--- src/rtl/fetch_if.sv ---
// Fetch sequencer bus: ROM read port, decode handshake and status flags.
interface fetch_if #(
    parameter int ADDR_W = 32
);
    logic              start;
    logic              stall;
    logic              redirect;
    logic [ADDR_W-1:0] redirect_pc;
    logic              mem_en_read;
    logic [ADDR_W-1:0] mem_pc;
    logic [31:0]       mem_inst;
    logic [31:0]       inst_out;
    logic [ADDR_W-1:0] inst_pc;
    logic              inst_valid;
    logic              busy;
    logic              halted;
    logic              fault;

    modport master (
        input  start, stall, redirect, redirect_pc, mem_inst,
        output mem_en_read, mem_pc, inst_out, inst_pc,
        output inst_valid, busy, halted, fault
    );

    modport slave (
        output start, stall, redirect, redirect_pc, mem_inst,
        input  mem_en_read, mem_pc, inst_out, inst_pc,
        input  inst_valid, busy, halted, fault
    );
endinterface

--- src/rtl/fetch_ctrl.sv ---
// Instruction-fetch sequencer: owns the PC, drives ROM reads, squashes on
// redirect and stops on the HALT word or a PC outside the ROM.
module fetch_ctrl #(
    parameter int                ADDR_W    = 32,
    parameter int                MEM_DEPTH = 32,
    parameter logic [ADDR_W-1:0] RESET_PC  = '0,
    parameter logic [31:0]       HALT_WORD = 32'h0000_0000
) (
    input logic      clk,
    input logic      rst,
    fetch_if.master  f
);

    typedef enum logic [1:0] {
        IDLE,
        FETCH,
        HALTED,
        FAULT
    } state_t;

    localparam logic [ADDR_W-1:0] LAST_PC = ADDR_W'(MEM_DEPTH - 1);

    state_t            state_q, state_d;
    logic [ADDR_W-1:0] pc_q, pc_d;
    logic [ADDR_W-1:0] ipc_q, ipc_d;
    logic              pend_q, pend_d;
    logic              in_rom;
    logic              halt_hit;
    logic              issue;

    assign in_rom   = pc_q <= LAST_PC;
    assign halt_hit = pend_q & (f.mem_inst == HALT_WORD)
                    & ~f.stall & ~f.redirect;
    assign issue    = (state_q == FETCH) & ~f.stall & ~f.redirect
                    & ~halt_hit & in_rom;

    assign f.mem_en_read = issue;
    assign f.mem_pc      = pc_q;
    assign f.inst_out    = f.mem_inst;
    assign f.inst_pc     = ipc_q;
    assign f.inst_valid  = pend_q;
    assign f.busy        = state_q == FETCH;
    assign f.halted      = state_q == HALTED;
    assign f.fault       = state_q == FAULT;

    always_ff @(posedge clk) begin
        if (rst) begin
            state_q <= IDLE;
            pc_q    <= RESET_PC;
            pend_q  <= 1'b0;
            ipc_q   <= '0;
        end else begin
            state_q <= state_d;
            pc_q    <= pc_d;
            pend_q  <= pend_d;
            ipc_q   <= ipc_d;
        end
    end

    always_comb begin
        state_d = state_q;
        pc_d    = pc_q;
        pend_d  = pend_q;
        ipc_d   = ipc_q;
        unique case (state_q)
            FETCH: begin
                // Redirect beats stall and HALT; the in-flight word dies.
                if (f.redirect) begin
                    pc_d   = f.redirect_pc;
                    pend_d = 1'b0;
                end else if (f.stall) begin
                    pend_d = pend_q;
                end else if (halt_hit) begin
                    state_d = HALTED;
                    pend_d  = 1'b0;
                end else if (!in_rom) begin
                    state_d = FAULT;
                    pend_d  = 1'b0;
                end else begin
                    pend_d = 1'b1;
                    ipc_d  = pc_q;
                    pc_d   = pc_q + ADDR_W'(1);
                end
            end
            default: begin
                if (f.start) begin
                    state_d = FETCH;
                    pc_d    = RESET_PC;
                    pend_d  = 1'b0;
                end
            end
        endcase
    end

endmodule

--- src/flat_wrapper.sv ---
// flat-port wrapper written by rule: the top's interface ports become plain ports
module fetch_ctrl_flat 
#(
    parameter int                ADDR_W    = 32,
    parameter int                MEM_DEPTH = 32,
    parameter logic [ADDR_W-1:0] RESET_PC  = '0,
    parameter logic [31:0]       HALT_WORD = 32'h0000_0000
)
  (clk, rst, f_start, f_stall, f_redirect, f_redirect_pc, f_mem_inst, f_mem_en_read, f_mem_pc, f_inst_out, f_inst_pc, f_inst_valid, f_busy, f_halted, f_fault);
  fetch_if #(.ADDR_W(ADDR_W)) f_i ();
  input logic clk;
  input logic rst;
  input wire logic [$bits(f_i.start)-1:0] f_start;
  input wire logic [$bits(f_i.stall)-1:0] f_stall;
  input wire logic [$bits(f_i.redirect)-1:0] f_redirect;
  input wire logic [$bits(f_i.redirect_pc)-1:0] f_redirect_pc;
  input wire logic [$bits(f_i.mem_inst)-1:0] f_mem_inst;
  output wire logic [$bits(f_i.mem_en_read)-1:0] f_mem_en_read;
  output wire logic [$bits(f_i.mem_pc)-1:0] f_mem_pc;
  output wire logic [$bits(f_i.inst_out)-1:0] f_inst_out;
  output wire logic [$bits(f_i.inst_pc)-1:0] f_inst_pc;
  output wire logic [$bits(f_i.inst_valid)-1:0] f_inst_valid;
  output wire logic [$bits(f_i.busy)-1:0] f_busy;
  output wire logic [$bits(f_i.halted)-1:0] f_halted;
  output wire logic [$bits(f_i.fault)-1:0] f_fault;
  assign f_i.start = f_start;
  assign f_i.stall = f_stall;
  assign f_i.redirect = f_redirect;
  assign f_i.redirect_pc = f_redirect_pc;
  assign f_i.mem_inst = f_mem_inst;
  assign f_mem_en_read = f_i.mem_en_read;
  assign f_mem_pc = f_i.mem_pc;
  assign f_inst_out = f_i.inst_out;
  assign f_inst_pc = f_i.inst_pc;
  assign f_inst_valid = f_i.inst_valid;
  assign f_busy = f_i.busy;
  assign f_halted = f_i.halted;
  assign f_fault = f_i.fault;
  fetch_ctrl #(.ADDR_W(ADDR_W), .MEM_DEPTH(MEM_DEPTH), .RESET_PC(RESET_PC), .HALT_WORD(HALT_WORD)) u_core (.clk(clk), .rst(rst), .f(f_i));
endmodule
--- config.mk ---
export PLATFORM = ihp-sg13g2
export DESIGN_NAME = fetch_ctrl_flat
export DESIGN_NICKNAME = d
export VERILOG_FILES = /design/src/rtl/fetch_if.sv /design/src/rtl/fetch_ctrl.sv /design/src/flat_wrapper.sv
export SDC_FILE = /design/constraint.sdc
export NUM_CORES = 1
export LEC_CHECK = 0
export ABC_CLOCK_PERIOD_IN_PS = 1600
export BUFFER_PORTS_ARGS = -buffer_cell sg13g2_buf_4
export CAP_MARGIN = 20
export CORE_MARGIN = 20
export CORE_UTILIZATION = 45
export DETAILED_ROUTE_END_ITERATION = 8
export PLACE_DENSITY = 0.75
export SYNTH_ARGS = -nofsm -noshare
export SYNTH_HDL_FRONTEND = slang
export SYNTH_SLANG_ARGS = --single-unit
--- constraint.sdc ---
create_clock -name clk -period 1.6 [get_ports clk]
set_input_delay 0.24 -clock clk [delete_from_list [all_inputs] [get_ports clk]]
set_output_delay 0.24 -clock clk [all_outputs]
set_load 0.05 [all_outputs]
--- ihp-sg13g2_excerpts/config.mk ---
# Some lines of ihp-sg13g2/config.mk
# The design's config.mk overrides what is set with ?=.
export DONT_USE_CELLS += \
sg13g2_lgcp_1 \
sg13g2_sighold \
sg13g2_slgcp_1 \
sg13g2_dfrbp_2
export IO_PLACER_V ?= Metal2
export IO_PLACER_H ?= Metal3
export CORE_MARGIN ?= 17.5
export PLACE_DENSITY ?= 0.65
export MIN_ROUTING_LAYER    ?= Metal2
export MAX_ROUTING_LAYER    ?= Metal5
--- ihp-sg13g2_excerpts/tech.lef ---
# Some lines of ihp-sg13g2/lef/sg13g2_tech.lef
LAYER Metal2
  TYPE ROUTING ;
  DIRECTION VERTICAL ;
  PITCH 0.48 ;
  WIDTH 0.20 ;
END Metal2
LAYER Metal3
  TYPE ROUTING ;
  DIRECTION HORIZONTAL ;
  PITCH 0.42 ;
  WIDTH 0.20 ;
END Metal3
LAYER Metal4
  TYPE ROUTING ;
  DIRECTION VERTICAL ;
  PITCH 0.48 ;
  WIDTH 0.20 ;
END Metal4
LAYER Metal5
  TYPE ROUTING ;
  DIRECTION HORIZONTAL ;
  PITCH 0.42 ;
  WIDTH 0.20 ;
END Metal5
# Some lines of ihp-sg13g2/lef/sg13g2_stdcell.lef
SITE CoreSite
  CLASS CORE ;
  SIZE 0.48 BY 3.78 ;
END CoreSite
--- ihp-sg13g2_excerpts/setRC.tcl ---
# Some lines of ihp-sg13g2/setRC.tcl
# kohm/um and pF/um, for estimates until the routed wires are extracted.
set_layer_rc -layer Metal2 -resistance 2.53519E-03 -capacitance 1.69121E-04
set_layer_rc -layer Metal3 -resistance 1.54329E-03 -capacitance 1.82832E-04
set_layer_rc -layer Metal4 -resistance 6.31424E-04 -capacitance 1.66454E-04
set_layer_rc -layer Metal5 -resistance 6.84051E-04 -capacitance 8.57431E-05
set_wire_rc -signal -resistance 2.07259E-03 -capacitance 1.73072E-04
set_wire_rc -clock -resistance 2.48603E-03 -capacitance 1.44812E-04
--- ihp-sg13g2_excerpts/cells.lib ---
/* An excerpt, not the whole library; the values are those that the flow read. Cells: for some kinds
   of gate, the type with the most instances after synthesis of run 1. It also covers part of the
   worst setup path after synthesis of run 1. Some of that path's arcs have their delay table, in
   full. Everything else is left out. */
/* ihp-sg13g2/lib/sg13g2_stdcell_typ_1p20V_25C.lib */
library (sg13g2_stdcell_typ_1p20V_25C) {
  delay_model : table_lookup;
  capacitive_load_unit (1,pf);
  leakage_power_unit : "1pW";
  time_unit : "1ns";
  voltage_unit : "1V";
  nom_temperature : 25;
  nom_voltage : 1.2;
  operating_conditions (sg13g2_stdcell_typ_1p20V_25C) {
    process : 1;
    temperature : 25;
    voltage : 1.2;
  }
  lu_table_template (TIMING_DELAY_7x7ds1) {
    variable_1 : input_net_transition;
    variable_2 : total_output_net_capacitance;
  }
  cell (sg13g2_a21oi_1) {
    area : 9.072;
    cell_leakage_power : 114.477;
    pin (Y) {
      direction : "output";
      function : "!((A1*A2)+B1)";
      max_capacitance : 0.3;
    }
    pin (A1) {
      direction : "input";
      capacitance : 0.00301392;
      rise_capacitance : 0.00298592;
      fall_capacitance : 0.00304192;
    }
    pin (A2) {
      direction : "input";
      capacitance : 0.00304949;
      rise_capacitance : 0.00309582;
      fall_capacitance : 0.00300316;
    }
    pin (B1) {
      direction : "input";
      capacitance : 0.00287829;
      rise_capacitance : 0.0029488;
      fall_capacitance : 0.00280779;
    }
  }
  cell (sg13g2_and2_1) {
    area : 9.072;
    cell_leakage_power : 137.61;
    pin (X) {
      direction : "output";
      function : "(A*B)";
      max_capacitance : 0.3;
    }
    pin (A) {
      direction : "input";
      capacitance : 0.00254256;
      rise_capacitance : 0.00254437;
      fall_capacitance : 0.00254074;
    }
    pin (B) {
      direction : "input";
      capacitance : 0.00253612;
      rise_capacitance : 0.0025895;
      fall_capacitance : 0.00248274;
    }
  }
  cell (sg13g2_buf_1) {
    area : 7.2576;
    cell_leakage_power : 110.317;
    pin (X) {
      direction : "output";
      function : "A";
      max_capacitance : 0.3;
    }
    pin (A) {
      direction : "input";
      capacitance : 0.00226339;
      rise_capacitance : 0.00229273;
      fall_capacitance : 0.00223405;
    }
  }
  cell (sg13g2_dfrbpq_1) {
    area : 48.9888;
    cell_leakage_power : 510.516;
    pin (Q) {
      direction : "output";
      function : "IQ";
      max_capacitance : 0.3;
    }
    pin (CLK) {
      direction : "input";
      capacitance : 0.00276968;
      rise_capacitance : 0.00296935;
      fall_capacitance : 0.00253673;
    }
    pin (D) {
      direction : "input";
      capacitance : 0.00141962;
      rise_capacitance : 0.00140953;
      fall_capacitance : 0.00142972;
    }
    pin (RESET_B) {
      direction : "input";
      capacitance : 0.00508666;
      rise_capacitance : 0.00509659;
      fall_capacitance : 0.00507838;
    }
    ff (IQ,IQN) {
      clear : "RESET_B'";
      clocked_on : "CLK";
      next_state : "D";
    }
  }
  cell (sg13g2_nand4_1) {
    area : 10.8864;
    pin (Y) {
      direction : "output";
      function : "!(A*B*C*D)";
      max_capacitance : 0.3;
      timing () {
        related_pin : "B";
        timing_sense : negative_unate;
        timing_type : combinational;
        cell_fall (TIMING_DELAY_7x7ds1) {
          index_1 ("0.0186, 0.0966, 0.174, 0.3294, 0.6408, 1.263, 2.5074");
          index_2 ("0.001, 0.0234, 0.039, 0.0648, 0.108, 0.18, 0.3");
          values ( \
            "0.0712232, 0.249198, 0.371532, 0.573904, 0.912287, 1.4768, 2.41725", \
            "0.0971045, 0.281225, 0.404159, 0.607289, 0.945852, 1.51009, 2.45048", \
            "0.115536, 0.311595, 0.435433, 0.638403, 0.97753, 1.54208, 2.48256", \
            "0.142168, 0.366828, 0.495835, 0.701153, 1.0408, 1.60588, 2.54714", \
            "0.179651, 0.458491, 0.602686, 0.821321, 1.16821, 1.73442, 2.67545", \
            "0.235331, 0.597597, 0.774187, 1.02576, 1.4034, 1.98936, 2.93715", \
            "0.322433, 0.80121, 1.02814, 1.34115, 1.78887, 2.44142, 3.4374" \
          );
        }
      }
    }
    pin (A) {
      direction : "input";
      capacitance : 0.00287103;
      rise_capacitance : 0.00290247;
      fall_capacitance : 0.00283958;
    }
    pin (B) {
      direction : "input";
      capacitance : 0.00301034;
      rise_capacitance : 0.00310698;
      fall_capacitance : 0.00291369;
    }
    pin (C) {
      direction : "input";
      capacitance : 0.00302907;
      rise_capacitance : 0.00313842;
      fall_capacitance : 0.00291972;
    }
    pin (D) {
      direction : "input";
      capacitance : 0.00299934;
      rise_capacitance : 0.00312127;
      fall_capacitance : 0.00287742;
    }
  }
  cell (sg13g2_or2_1) {
    area : 9.072;
    pin (X) {
      direction : "output";
      function : "(A+B)";
      max_capacitance : 0.3;
      timing () {
        related_pin : "A";
        timing_sense : positive_unate;
        timing_type : combinational;
        cell_fall (TIMING_DELAY_7x7ds1) {
          index_1 ("0.0186, 0.0966, 0.174, 0.3294, 0.6408, 1.263, 2.5074");
          index_2 ("0.001, 0.0234, 0.039, 0.0648, 0.108, 0.18, 0.3");
          values ( \
            "0.0927283, 0.157376, 0.193404, 0.251186, 0.347438, 0.507274, 0.773598", \
            "0.122088, 0.187558, 0.223618, 0.281505, 0.377676, 0.537585, 0.803749", \
            "0.142595, 0.209748, 0.246085, 0.304107, 0.400403, 0.56034, 0.826462", \
            "0.172335, 0.242905, 0.279786, 0.338107, 0.434607, 0.594686, 0.861024", \
            "0.213307, 0.291009, 0.328787, 0.387454, 0.484162, 0.64445, 0.910705", \
            "0.26711, 0.357022, 0.396859, 0.456482, 0.553222, 0.713341, 0.979829", \
            "0.336375, 0.446058, 0.490839, 0.553883, 0.653295, 0.813734, 1.08136" \
          );
        }
      }
    }
    pin (A) {
      direction : "input";
      capacitance : 0.00246875;
      rise_capacitance : 0.0024593;
      fall_capacitance : 0.00247819;
    }
    pin (B) {
      direction : "input";
      capacitance : 0.00229712;
      rise_capacitance : 0.00234896;
      fall_capacitance : 0.00224527;
    }
  }
}
# After elaboration in Yosys (flattened, before gate mapping)
# Index checks and enable logic that the tools add are counted.
# word_totals
regBits,67
latchBits,0
ram_bits,0
romBits,0
inputBits,69
output_inout_bits,101
elab_cells,49
mem_count,0
# classes
add_sub_neg,1
n_mul,0
n_div,0
magnitude_cmp,1
n_eq_ne,9
n_shift,0
mux,18
bitwise_logic,10
n_reduce_logical,6
# op_table
operator,count
32-bit two-way mux,6
"32-bit by 1-bit adder with 32-bit output, second input constant",1
"32-bit by 5-bit less-or-equal comparator with 1-bit output, second input constant",1
32-bit zero test,1
2-bit two-way mux,6
"3-bit inequality test, second input constant",3
4-bit AND reduction,2
1-bit AND,7
1-bit two-way mux,6
5-bit AND reduction,1
"2-bit equality test, second input constant",2
"2-bit inequality test, second input constant",2
"3-bit by 2-bit inequality test with 1-bit output, second input constant",1
1-bit NOT,3
"2-bit by 1-bit equality test with 1-bit output, second input constant",1
2-bit AND reduction,1
2-bit nonzero test,1

# Logic depth before layout (Yosys ltp)
# Gate-level depths: netlist of run 1.
# logic_depth
ltp_word,8
depth_mapped,9
mapped_depth_nobuf,7

# Worst setup path before layout of run 1
# No wires, ideal clock.
# synth_path
path_kind,register to register
start,register u_core.pc_q[12] (netlist: u_core.f.mem_pc[12])
end,register u_core.pc_q[4] (netlist: u_core.f.mem_pc[4])
setup_ps,126
t_arrival_ps,1310
required_ps,1474
slack_ps,164
path_stages_with_launch,8
path_buffers,1
synth_period_minus_slack_ps,1436
path_cell_list,dfrbpq_1 > nor4_1 > nand4_1 > or2_1 > a221oi_1 > buf_2 > nand3_1 > a21oi_1
# synth_via
elab_chain_cells,3
# synth_rtl
element,line_no,source
from (decl),fetch_ctrl.sv:24,"logic [ADDR_W-1:0] pc_q, pc_d;"
from (signal assigned),fetch_ctrl.sv:54,pc_q <= pc_d;
32-bit by 5-bit less-or-equal comparator with 1-bit output,fetch_ctrl.sv:31,assign in_rom = pc_q <= LAST_PC;
3-bit by 2-bit inequality test with 1-bit output (no line),-,
4-bit AND reduction (no line),-,
# No other way between the ends.
# A chain may end at the register's enable or synchronous reset.

# Worst setup path after layout of run 1
# layout_path
start,register u_core.pc_q[11] (netlist: u_core.f.mem_pc[11])
end,output port f_mem_en_read
# layout_via
elab_chain_cells,2
# layout_rtl
element,line_no,source
32-bit by 5-bit less-or-equal comparator with 1-bit output,fetch_ctrl.sv:31,
1-bit AND,fetch_ctrl.sv:35,& ~halt_hit & in_rom;
to (decl),flat_wrapper.sv:18,output wire logic [$bits(f_i.mem_en_read)-1:0] f_mem_en_read;
# No other way between the ends.

# The excerpt's cells in the synthesized netlist of run 1
# synth_cells_by_type
cell_type,count,area_um2
dfrbpq_1,67,3282.2
and2_1,39,353.8
buf_1,39,283.0
a21oi_1,29,263.1
nand4_1,2,21.8
or2_1,2,18.1
other types (24),159,1602.0
total,337,5824.1

# Cell delays on the worst setup path before layout of run 1
# No wires, ideal clock.
# synth_launch
path_kind,register to register
launch_clock_arrival_ns,0.0000
# synth_arcs
cell_type,arc,edges,input_slew_ns,fanout,load_cap_pF,cell_delay_ns
dfrbpq_1,CLK->Q,rise->fall,0.0000,5,0.0621,0.2858
nor4_1,B->Y,fall->rise,0.1939,1,0.0031,0.1816
nand4_1,B->Y,rise->fall,0.1348,2,0.0056,0.1448
or2_1,A->X,fall->fall,0.1134,3,0.0086,0.1488
a221oi_1,B1->Y,fall->rise,0.0451,5,0.0134,0.2163
buf_2,A->X,rise->rise,0.2347,10,0.0303,0.1790
nand3_1,B->Y,rise->fall,0.0773,1,0.0030,0.0858
a21oi_1,A1->Y,fall->rise,0.0751,1,0.0014,0.0680
# synth_path_end
t_arrival_ns,1.3102
required_ns,1.4738
slack_ns,0.1637

==> flow_metrics.env, run 1 <==
export IMPL_tightest_slew_ps=390
export IMPL_synth_avg_cell_area_um2=17.3
export IMPL_postRouteAntennaNets=0
export IMPL_slowest_stage="dfrbpq_2"
export IMPL_r2r_end="u_core.f.mem_pc[21]"
export IMPL_dp_slack_ps=-17.7
export IMPL_p_leak_nw=276
export IMPL_grt_pass1_vias=3049
export IMPL_fin_ws_ps=55.9
export IMPL_r2r_start="u_core.f.mem_pc[11]"
export IMPL_grt_usage_pct=8.87
export IMPL_cp_cell_sequence="nor4_2 -> nand4_1 -> nor2_2 -> nand3b_1 -> inv_1 -> buf_8"
export IMPL_yosysTopAreaCellShare_pct=56.4
export IMPL_drive_gt1_share_pct=36.3
export IMPL_crit_fanout=4
export IMPL_startpoint="u_core.f.mem_pc[11]"
export IMPL_nets=656
export IMPL_post_dp_hpwl_mm=13.1
export IMPL_initial_core_util_pct=46.9
export IMPL_setup_viol_count_final=0
export IMPL_clk_latency_ps=330
export IMPL_areaGrowthSynthToFinish_pct=59.2
export IMPL_rrSetupSlack_ps=60
export IMPL_antenna_cells=0
export IMPL_power_mw=4.13
export IMPL_vias=2954
export IMPL_num_rows=29
export IMPL_overflow=0
export IMPL_drc=0
export IMPL_path_clk_slew_ps=30
export IMPL_ys_top_cells_by_area="dfrbpq_1, and2_1, buf_1"
export IMPL_postCtsHoldBufs=0
export IMPL_ir_drop_mv=6.47
export IMPL_via_per_inst=4.94
export IMPL_r2r_cells=9
export IMPL_status="finished with violations"
export IMPL_critPathCaptureType="primary output"
export IMPL_drv_fanout=1
export IMPL_numPortBuffers=169
export IMPL_multi_input_area_mm2=0.00216
export IMPL_critPathLaunchType="flip-flop"
export IMPL_yosysTopAreaCell="dfrbpq_1"
export IMPL_yosysUniqueCellTypes=30
export IMPL_die_y_um=154
export IMPL_whs_ps=77.1
export IMPL_fin_skew_ps=7.03
export IMPL_grt_max_degree=17
export IMPL_tritoncts="done"
export IMPL_ys_warn_count=1
export IMPL_cap_violations=0
export IMPL_cp_num_buf_inv=2
export IMPL_numCtsBuffers=17
export IMPL_cp_required_ps=1360
export IMPL_final_common_cell="buf_4"
export IMPL_slowest_delay_ps=200
export IMPL_cp_top_family="simple AND/OR/NAND/NOR gates"
export IMPL_regArea_mm2=0.00329
export IMPL_die_width_um=154
export IMPL_core_area_mm2=0.0124
export IMPL_hp_class="in2reg"
export IMPL_max_freq_ghz=0.648
export IMPL_first_pass_iters=4
export IMPL_grt_pass1_wl_mm=22.9
export IMPL_path_class="reg2out"
export IMPL_cts_max_level=4
export IMPL_n_fill_cell=559
export IMPL_slew_violations=0
export IMPL_clk_path_buf_depth=2
export IMPL_synth_cells=337
export IMPL_totalWireLength_mm=15.5
export IMPL_n_tap_cell=0
export IMPL_io_pins=170
export IMPL_p_per_area_mw_per_mm2=446
export IMPL_cp_depth=6
export IMPL_place_gp_congestion=0.614
export IMPL_cp_data_arrival_time_ps=1300
export IMPL_wl_per_cell_um=25.9
export IMPL_drt_iter0_drc=137
export IMPL_violations="fanout limit"
export IMPL_finalHoldViolCount=0
export IMPL_endpoint="f_mem_en_read"
export IMPL_rsz0062_at_grt="yes"
export IMPL_period_minus_slack_ps=1540
export IMPL_layout_common_cells="buf_4, tiehi, dfrbpq_1"
export IMPL_final_period_utilization_pct=96.5
export IMPL_design_die_area_mm2=0.0236
export IMPL_synth_area_mm2=0.00582
export IMPL_ys_ff_latch=67
export IMPL_relSlewSlack_pct=84.4
export IMPL_cts_root_buf="buf_4"
export IMPL_antenna_found_initial=0
export IMPL_cts_sinks=67
export IMPL_yosysSeqAreaShare_pct=56.4
[layout make-up]
cell class              instances  area share (%)
repair buffers                210            30.4
flip-flops and latches         67            35.5
inverters                      10           0.607
tie cells                      67            5.24
clock inverters                13           0.763
multi-input cells             214            23.3
clock buffers                  17            4.23
[how the worst min path moves through the flow]
stage	from	end	depth (start not counted)
2_1_floorplan	u_core.state_q[1]	u_core.state_q[1]	2
3_3_place_gp	u_core.f.inst_pc[23]	u_core.f.inst_pc[23]	1
3_5_place_dp	u_core.f.inst_pc[24]	u_core.f.inst_pc[24]	1
4_1_cts	rst	u_core.f.mem_pc[22]	2
5_1_grt	f_redirect_pc[16]	u_core.f.mem_pc[16]	3
6_report	rst	u_core.f.mem_pc[23]	2
[flip-flops by register name, summed over array words and instances (netlist names)]
register and count:
u_core.f.inst_pc 32, u_core.f.mem_pc 32, u_core.state_q 2, u_core.f.inst_valid 1
[timing repair]
action	4_1_cts	5_1_grt
gates resized for setup	4	23
setup buffers	2	9
setup endpoints to repair	1	30
pin swaps	1	8
[cell families after synthesis]
group                  after synthesis  share of synthesized area (%)
AND/OR/NAND/NOR                    146                           22.5
AO/OA/AOI/OAI                       60                           10.4
buffers and inverters               55                           8.35
multiplexers                         5                           1.56
XOR/XNOR                             3                          0.748
flip-flops                          67                           56.4
other                                1                          0.125
[per-layer routing]
metal	wire, um	up-vias	share of wire [%]	track usage [%]
Metal5	0	-	0	0
Metal3	7000	36	45	13.8
Metal2	8340	1306	54	22.7
Metal1	-	1612	-	-
Metal4	167	0	1.1	0
[synthesized netlist by cell type]
master,n
dfrbpq_1,67
and2_1,39
buf_1,39
a21oi_1,29
nor2_1,24
nand2_1,23
nand2b_1,18
nor4_1,14
o21ai_1,14
nor3_1,13
a21o_1,10
inv_1,9
mux2_1,5
a22oi_1,4
nand3_1,4
a221oi_1,3
xnor2_1,3
and3_1,2
buf_16,2
buf_2,2
nand4_1,2
nor4_2,2
or2_1,2
buf_4,1
buf_8,1
inv_2,1
nand2b_2,1
nand3b_1,1
nor2b_1,1
tiehi,1
[power breakdown]
part	internal [mW]	switching (mW)
sequential	2.30	0.0170
clock	0.777	0.495
combinational	0.247	0.296
total	3.33	0.808
[per-stage QoR]
stage / instance area (um^2) / utilization (%) / instances / TNS, ps
after detailed placement: 8550 / 68.9 / 557 / -75.5
after global placement: 8550 / 68.9 / 557 / 0
after global routing: 9270 / 74.7 / 598 / -566
final: 9270 / 74.7 / 598 / 0
after CTS: 9070 / 73.0 / 589 / 0
after floorplan: 6300 / - / 403 / 0
Power figures use the tool's default switching activity.
==> run 2, diff against run 1 <==
- CTS_BUF_LIST: unset -> sg13g2_buf_4 sg13g2_buf_8 sg13g2_buf_16
==> run 2 against run 1 <==
  * The flow finishes with violations (fanout limit, setup timing)
  * Worst hold slack worse by 40 ps
  * First-iteration DRC count up 31%
  * Critical endpoint unchanged
  * Fmax shrank 8.5%
  * Register-to-register slack barely moved
  * Setup slack worse by 140 ps
  * Die area unchanged
==> flow_metrics.env, run 2 (synthesis gave the netlist of run 1 again) <==
export IMPL_drv_fanout=1
export IMPL_via_per_inst=5.07
export IMPL_crit_fanout=3
export IMPL_p_int_mw=4.13
export IMPL_cts_root_buf="buf_4"
export IMPL_cp_required_ps=1360
export IMPL_path_class="reg2out"
export IMPL_hp_class="in2reg"
export IMPL_critPathCaptureType="primary output"
export IMPL_cp_data_arrival_time_ps=1450
export IMPL_first_pass_iters=4
export IMPL_cp_cell_sequence="nor4_2 -> nand3_1 -> buf_1 -> nor2_2 -> nand3b_1 -> inv_1 -> buf_8"
export IMPL_postLayoutCellArea_mm2=0.0100
export IMPL_critPathLaunchType="flip-flop"
export IMPL_fin_ws_ps=-88.3
export IMPL_p_per_area_mw_per_mm2=507
export IMPL_initial_core_util_pct=46.9
export IMPL_cts_sinks=67
export IMPL_tritoncts="done"
export IMPL_grt_pass1_wl_mm=24.4
export IMPL_slowest_stage="dfrbpq_2"
export IMPL_relSlewSlack_pct=84.0
export IMPL_postRouteAntennaNets=0
export IMPL_fin_skew_ps=11.5
export IMPL_ir_drop_mv=5.11
export IMPL_num_rows=29
export IMPL_place_gp_congestion=0.614
export IMPL_numPortBuffers=169
export IMPL_setup_tns_final_ps=-88.3
export IMPL_slowest_delay_ps=190
export IMPL_grt_max_degree=17
export IMPL_rsz0062_at_grt="yes"
export IMPL_design_die_area_mm2=0.0236
export IMPL_period_minus_slack_ps=1690
export IMPL_wl_per_cell_um=26.5
export IMPL_status="finished with violations"
export IMPL_drt_iter0_drc=180
export IMPL_p_comb_share_pct=11.5
export IMPL_slew_violations=0
export IMPL_sw_frac_of_total_pct=18.6
export IMPL_p_leak_nw=253
export IMPL_switching_power_mw=0.944
export IMPL_totalWireLength_mm=16.5
export IMPL_nets=682
export IMPL_path_clk_slew_ps=40
export IMPL_seqPwrFrac_pct=45.7
export IMPL_io_pins=170
export IMPL_antenna_found_initial=0
export IMPL_die_width_um=154
export IMPL_die_y_um=154
export IMPL_n_tap_cell=0
export IMPL_utilization_pct=80.6
export IMPL_core_area_mm2=0.0124
export IMPL_setup_viol_count_final=1
export IMPL_clk_latency_ps=460
export IMPL_finalHoldViolCount=0
export IMPL_antenna_cells=0
export IMPL_final_common_cell="buf_4"
export IMPL_grt_usage_pct=9.45
export IMPL_layout_common_cells="buf_4, tiehi, dfrbpq_1"
export IMPL_dpl_cell_area_mm2=0.00855
export IMPL_violations="fanout limit, setup timing"
export IMPL_areaGrowthSynthToFinish_pct=71.9
export IMPL_drive_gt1_share_pct=35.9
export IMPL_clk_path_buf_depth=2
export IMPL_grt_pass1_vias=3244
export IMPL_drc=0
export IMPL_p_clk_share_pct=42.8
export IMPL_final_period_utilization_pct=106
export IMPL_n_fill_cell=486
export IMPL_max_freq_ghz=0.592
export IMPL_overflow=0
export IMPL_numCtsBuffers=17
export IMPL_post_dp_hpwl_mm=13.1
export IMPL_cap_violations=0
export IMPL_tightest_slew_ps=402
export IMPL_vias=3164
export IMPL_cts_max_level=4
run 2: area by class of cell:
type	instances	area, um^2	area share (%)
Inverter	10	56.2	0.562
Clock inverter	13	70.8	0.707
Tie cell	67	486	4.86
Clock buffer	17	740	7.40
Sequential cell	67	3300	33.0
Multi-Input combinational cell	214	2150	21.5
Timing Repair Buffer	236	3200	32.0
run 2: power groups by stage:
stage          clock (mW)  combinational (mW)  sequential, mW
3_3_place_gp            0               0.491            2.34
3_5_place_dp            0               0.497            2.34
4_1_cts              2.20               0.575            2.32
6_report             2.17               0.584            2.32
2_1_floorplan           0               0.246            2.38
5_1_grt              2.27               0.621            2.32
run 2: path summary, 6_finish.rpt:
check                                           from                   end  slack [ps]  cells past startpoint
worst min register to register  u_core.f.inst_pc[19]  u_core.f.inst_pc[19]         270                      1
worst max register to register   u_core.f.mem_pc[11]   u_core.f.mem_pc[20]          60                      9
worst min-delay path                f_redirect_pc[6]    u_core.f.mem_pc[6]          40                      3
worst max-delay path             u_core.f.mem_pc[14]         f_mem_en_read         -90                      7
run 2: metrics by stage:
step | hold WS (ps) | power, mW | setup WS, ps | instances
after floorplan | 296 | 2.63 | 164 | 403
after detailed placement | 267 | 2.84 | -17.7 | 557
after CTS | 4.38 | 5.09 | -75.6 | 625
final | 37.0 | 5.07 | -88.3 | 624
after global placement | 267 | 2.83 | 38.5 | 557
after global routing | 29.2 | 5.21 | -173 | 624
run 2: critical path, delay by kind of cell (launching register included):
kind | cells | cell delay [ps]
simple gates | 4 | 490
buf+inv | 3 | 300
flops | 1 | 190
run 2: repair_timing:
| action | CTS | global route |
|---|---|---|
| setup endpoints to repair | 1 | 31 |
| endpoints found under the hold margin | 22 | 0 |
| gates resized for setup | 18 | 14 |
| setup buffers | 15 | 7 |
| pin swaps | 10 | 10 |
| hold buffers | 23 | 0 |
run 2: layer usage:
metal   routed length [um]  global-route usage, %  up-vias
Metal2                8800                   24.4     1413
Metal3                7130                   14.3       86
Metal5                   0                      0        -
Metal4                 580                  0.329        0
Metal1                   -                      -     1665
==> run 3, diff against run 2 <==
- ABC_CLOCK_PERIOD_IN_PS: 1600 -> 1400
- BUFFER_PORTS_ARGS: -buffer_cell sg13g2_buf_4 -> unset
- CORE_MARGIN: 20 -> unset
- DONT_BUFFER_PORTS: unset -> 1
- PLACE_DENSITY: 0.75 -> 0.62
- clock period: 1.6 -> 1.4 ns (I/O delays scaled with it)
==> run 3 against run 2 <==
  * The flow still finishes with violations (fanout limit, setup timing)
  * Total power rose by 9.9%
  * Non-clock buffer count fell by 121
  * Sequential share of layout area rose by 7.5 points
  * Cell count fell by 19%
  * Via count fell by 12%
  * Combinational power fell by 24%
  * Largest cell class unchanged
  * Largest power group unchanged
  * Highest routed layer unchanged
==> flow_metrics.env, run 3 (synthesis gave the netlist of run 1 again) <==
export IMPL_max_freq_ghz=0.594
export IMPL_drt_iter0_drc=141
export IMPL_r2r_end="u_core.f.mem_pc[8]"
export IMPL_hp_class="in2reg"
export IMPL_sw_frac_of_total_pct=17.3
export IMPL_vias=2800
export IMPL_violations="fanout limit, setup timing"
export IMPL_io_pins=170
export IMPL_overflow=0
export IMPL_clk_path_buf_depth=2
export IMPL_tightest_slew_ps=454
export IMPL_num_rows=29
export IMPL_numCtsBuffers=17
export IMPL_first_pass_iters=4
export IMPL_whs_ps=11.6
export IMPL_place_gp_congestion=0.541
export IMPL_initial_core_util_pct=46.9
export IMPL_period_minus_slack_ps=1680
export IMPL_drc=0
export IMPL_utilization_pct=65.9
export IMPL_antenna_found_initial=0
export IMPL_grt_pass1_wl_mm=21.2
export IMPL_startpoint="u_core.f.mem_pc[27]"
export IMPL_finalHoldViolCount=0
export IMPL_critPathCaptureType="primary output"
export IMPL_cts_max_level=4
export IMPL_seqPwrFrac_pct=47.5
export IMPL_relSlewSlack_pct=81.9
export IMPL_totalWireLength_mm=14.3
export IMPL_cp_data_arrival_time_ps=1470
export IMPL_grt_usage_pct=8.86
export IMPL_cp_required_ps=1190
export IMPL_fin_cells=505
export IMPL_status="finished with violations"
export IMPL_rsz0062_at_grt="yes"
export IMPL_ir_drop_mv=5.25
export IMPL_cts_root_buf="buf_4"
export IMPL_design_die_area_mm2=0.0221
export IMPL_areaGrowthSynthToFinish_pct=40.5
export IMPL_final_period_utilization_pct=120
export IMPL_n_tap_cell=0
export IMPL_drv_fanout=1
export IMPL_postRouteAntennaNets=0
export IMPL_die_width_um=149
export IMPL_p_comb_share_pct=7.9
export IMPL_numPortBuffers=0
export IMPL_clk_latency_ps=460
export IMPL_endpoint="f_mem_en_read"
export IMPL_fin_ws_ps=-284
export IMPL_rrSetupSlack_ps=-150
export IMPL_p_leak_nw=331
export IMPL_p_int_mw=4.61
export IMPL_dp_slack_ps=-128
export IMPL_switching_power_mw=0.967
export IMPL_antenna_cells=0
export IMPL_cap_violations=0
export IMPL_via_per_inst=5.54
export IMPL_core_area_mm2=0.0124
export IMPL_final_common_cell="tiehi"
export IMPL_die_y_um=149
export IMPL_fin_skew_ps=5.73
export IMPL_grt_max_degree=32
export IMPL_post_dp_hpwl_mm=10.1
export IMPL_r2r_cells=9
export IMPL_path_class="reg2out"
export IMPL_slew_violations=0
export IMPL_n_fill_cell=583
export IMPL_p_per_area_mw_per_mm2=681
export IMPL_p_clk_share_pct=44.6
export IMPL_critPathLaunchType="flip-flop"
export IMPL_cts_sinks=67
export IMPL_tritoncts="done"
export IMPL_wl_per_cell_um=28.4
export IMPL_grt_pass1_vias=2888
export IMPL_layout_common_cells="tiehi, buf_1, dfrbpq_1"
export IMPL_path_clk_slew_ps=30
export IMPL_dp_cells=420
export IMPL_crit_fanout=2
export IMPL_drive_gt1_share_pct=14.5
export IMPL_nets=561
export IMPL_r2r_start="u_core.f.mem_pc[27]"
export IMPL_setup_viol_count_final=62
run 3: critical path, stage by stage, from the launching register on:
cell      delay, ps
dfrbpq_2        190
nor4_2          170
nand4_1         200
nor2_2           90
nand3b_1        160
buf_8           130
inv_8            30
buf_16           70
run 3: final cells by class:
cell class	instances	area [um^2]	share of cell area, %
clock buffer	17	740	9.05
clock inverter	15	81.6	0.998
inverter	10	68.9	0.843
multi-input combinational	214	2170	26.5
sequential	67	3310	40.5
tie	67	486	5.94
timing repair buffer	115	1320	16.1
run 3: how the worst min path moves through the flow:
| stage | endpoint | from | depth (start not counted) | slack, ps |
|---|---|---|---|---|
| 2_1_floorplan | u_core.state_q[1] | u_core.state_q[1] | 2 | 300 |
| 3_3_place_gp | u_core.f.inst_valid | rst | 1 | 280 |
| 3_5_place_dp | u_core.state_q[1] | rst | 1 | 280 |
| 4_1_cts | u_core.f.mem_pc[5] | f_redirect | 3 | 3 |
| 5_1_grt | u_core.f.mem_pc[5] | f_redirect | 3 | 10 |
| 6_report | u_core.f.mem_pc[5] | f_redirect | 3 | 10 |
run 3: routing by layer:
metal | track usage (%) | up-vias | wire (um)
Metal1 | - | 1422 | -
Metal2 | 22.7 | 1266 | 7590
Metal3 | 13.6 | 112 | 6220
Metal4 | 0.208 | 0 | 527
Metal5 | 0 | - | 0
run 3: repair_timing:
action,in CTS,in global routing
pin swaps,8,11
setup buffers,22,5
endpoints found under the hold margin,35,0
endpoints found under the setup margin,49,65
hold buffers,35,0
resized for setup,23,15
cloned,0,0
run 3: power groups by stage:
stage / logic (mW) / clock network [mW] / registers [mW]
after floorplan: 0.281 / 0 / 2.73
after global placement: 0.303 / 0 / 2.67
after detailed placement: 0.306 / 0 / 2.67
after CTS: 0.422 / 2.53 / 2.65
after global routing: 0.480 / 2.62 / 2.65
final: 0.441 / 2.48 / 2.65
run 3: stage by stage:
stage	cell area [um^2]	TNS [ps]	power, mW
floorplan	6330	0	3.01
global placement	6420	-1970	2.98
detailed placement	6420	-3670	2.98
CTS	8070	-11460	5.59
global route	8180	-14340	5.75
finish	8180	-5880	5.58
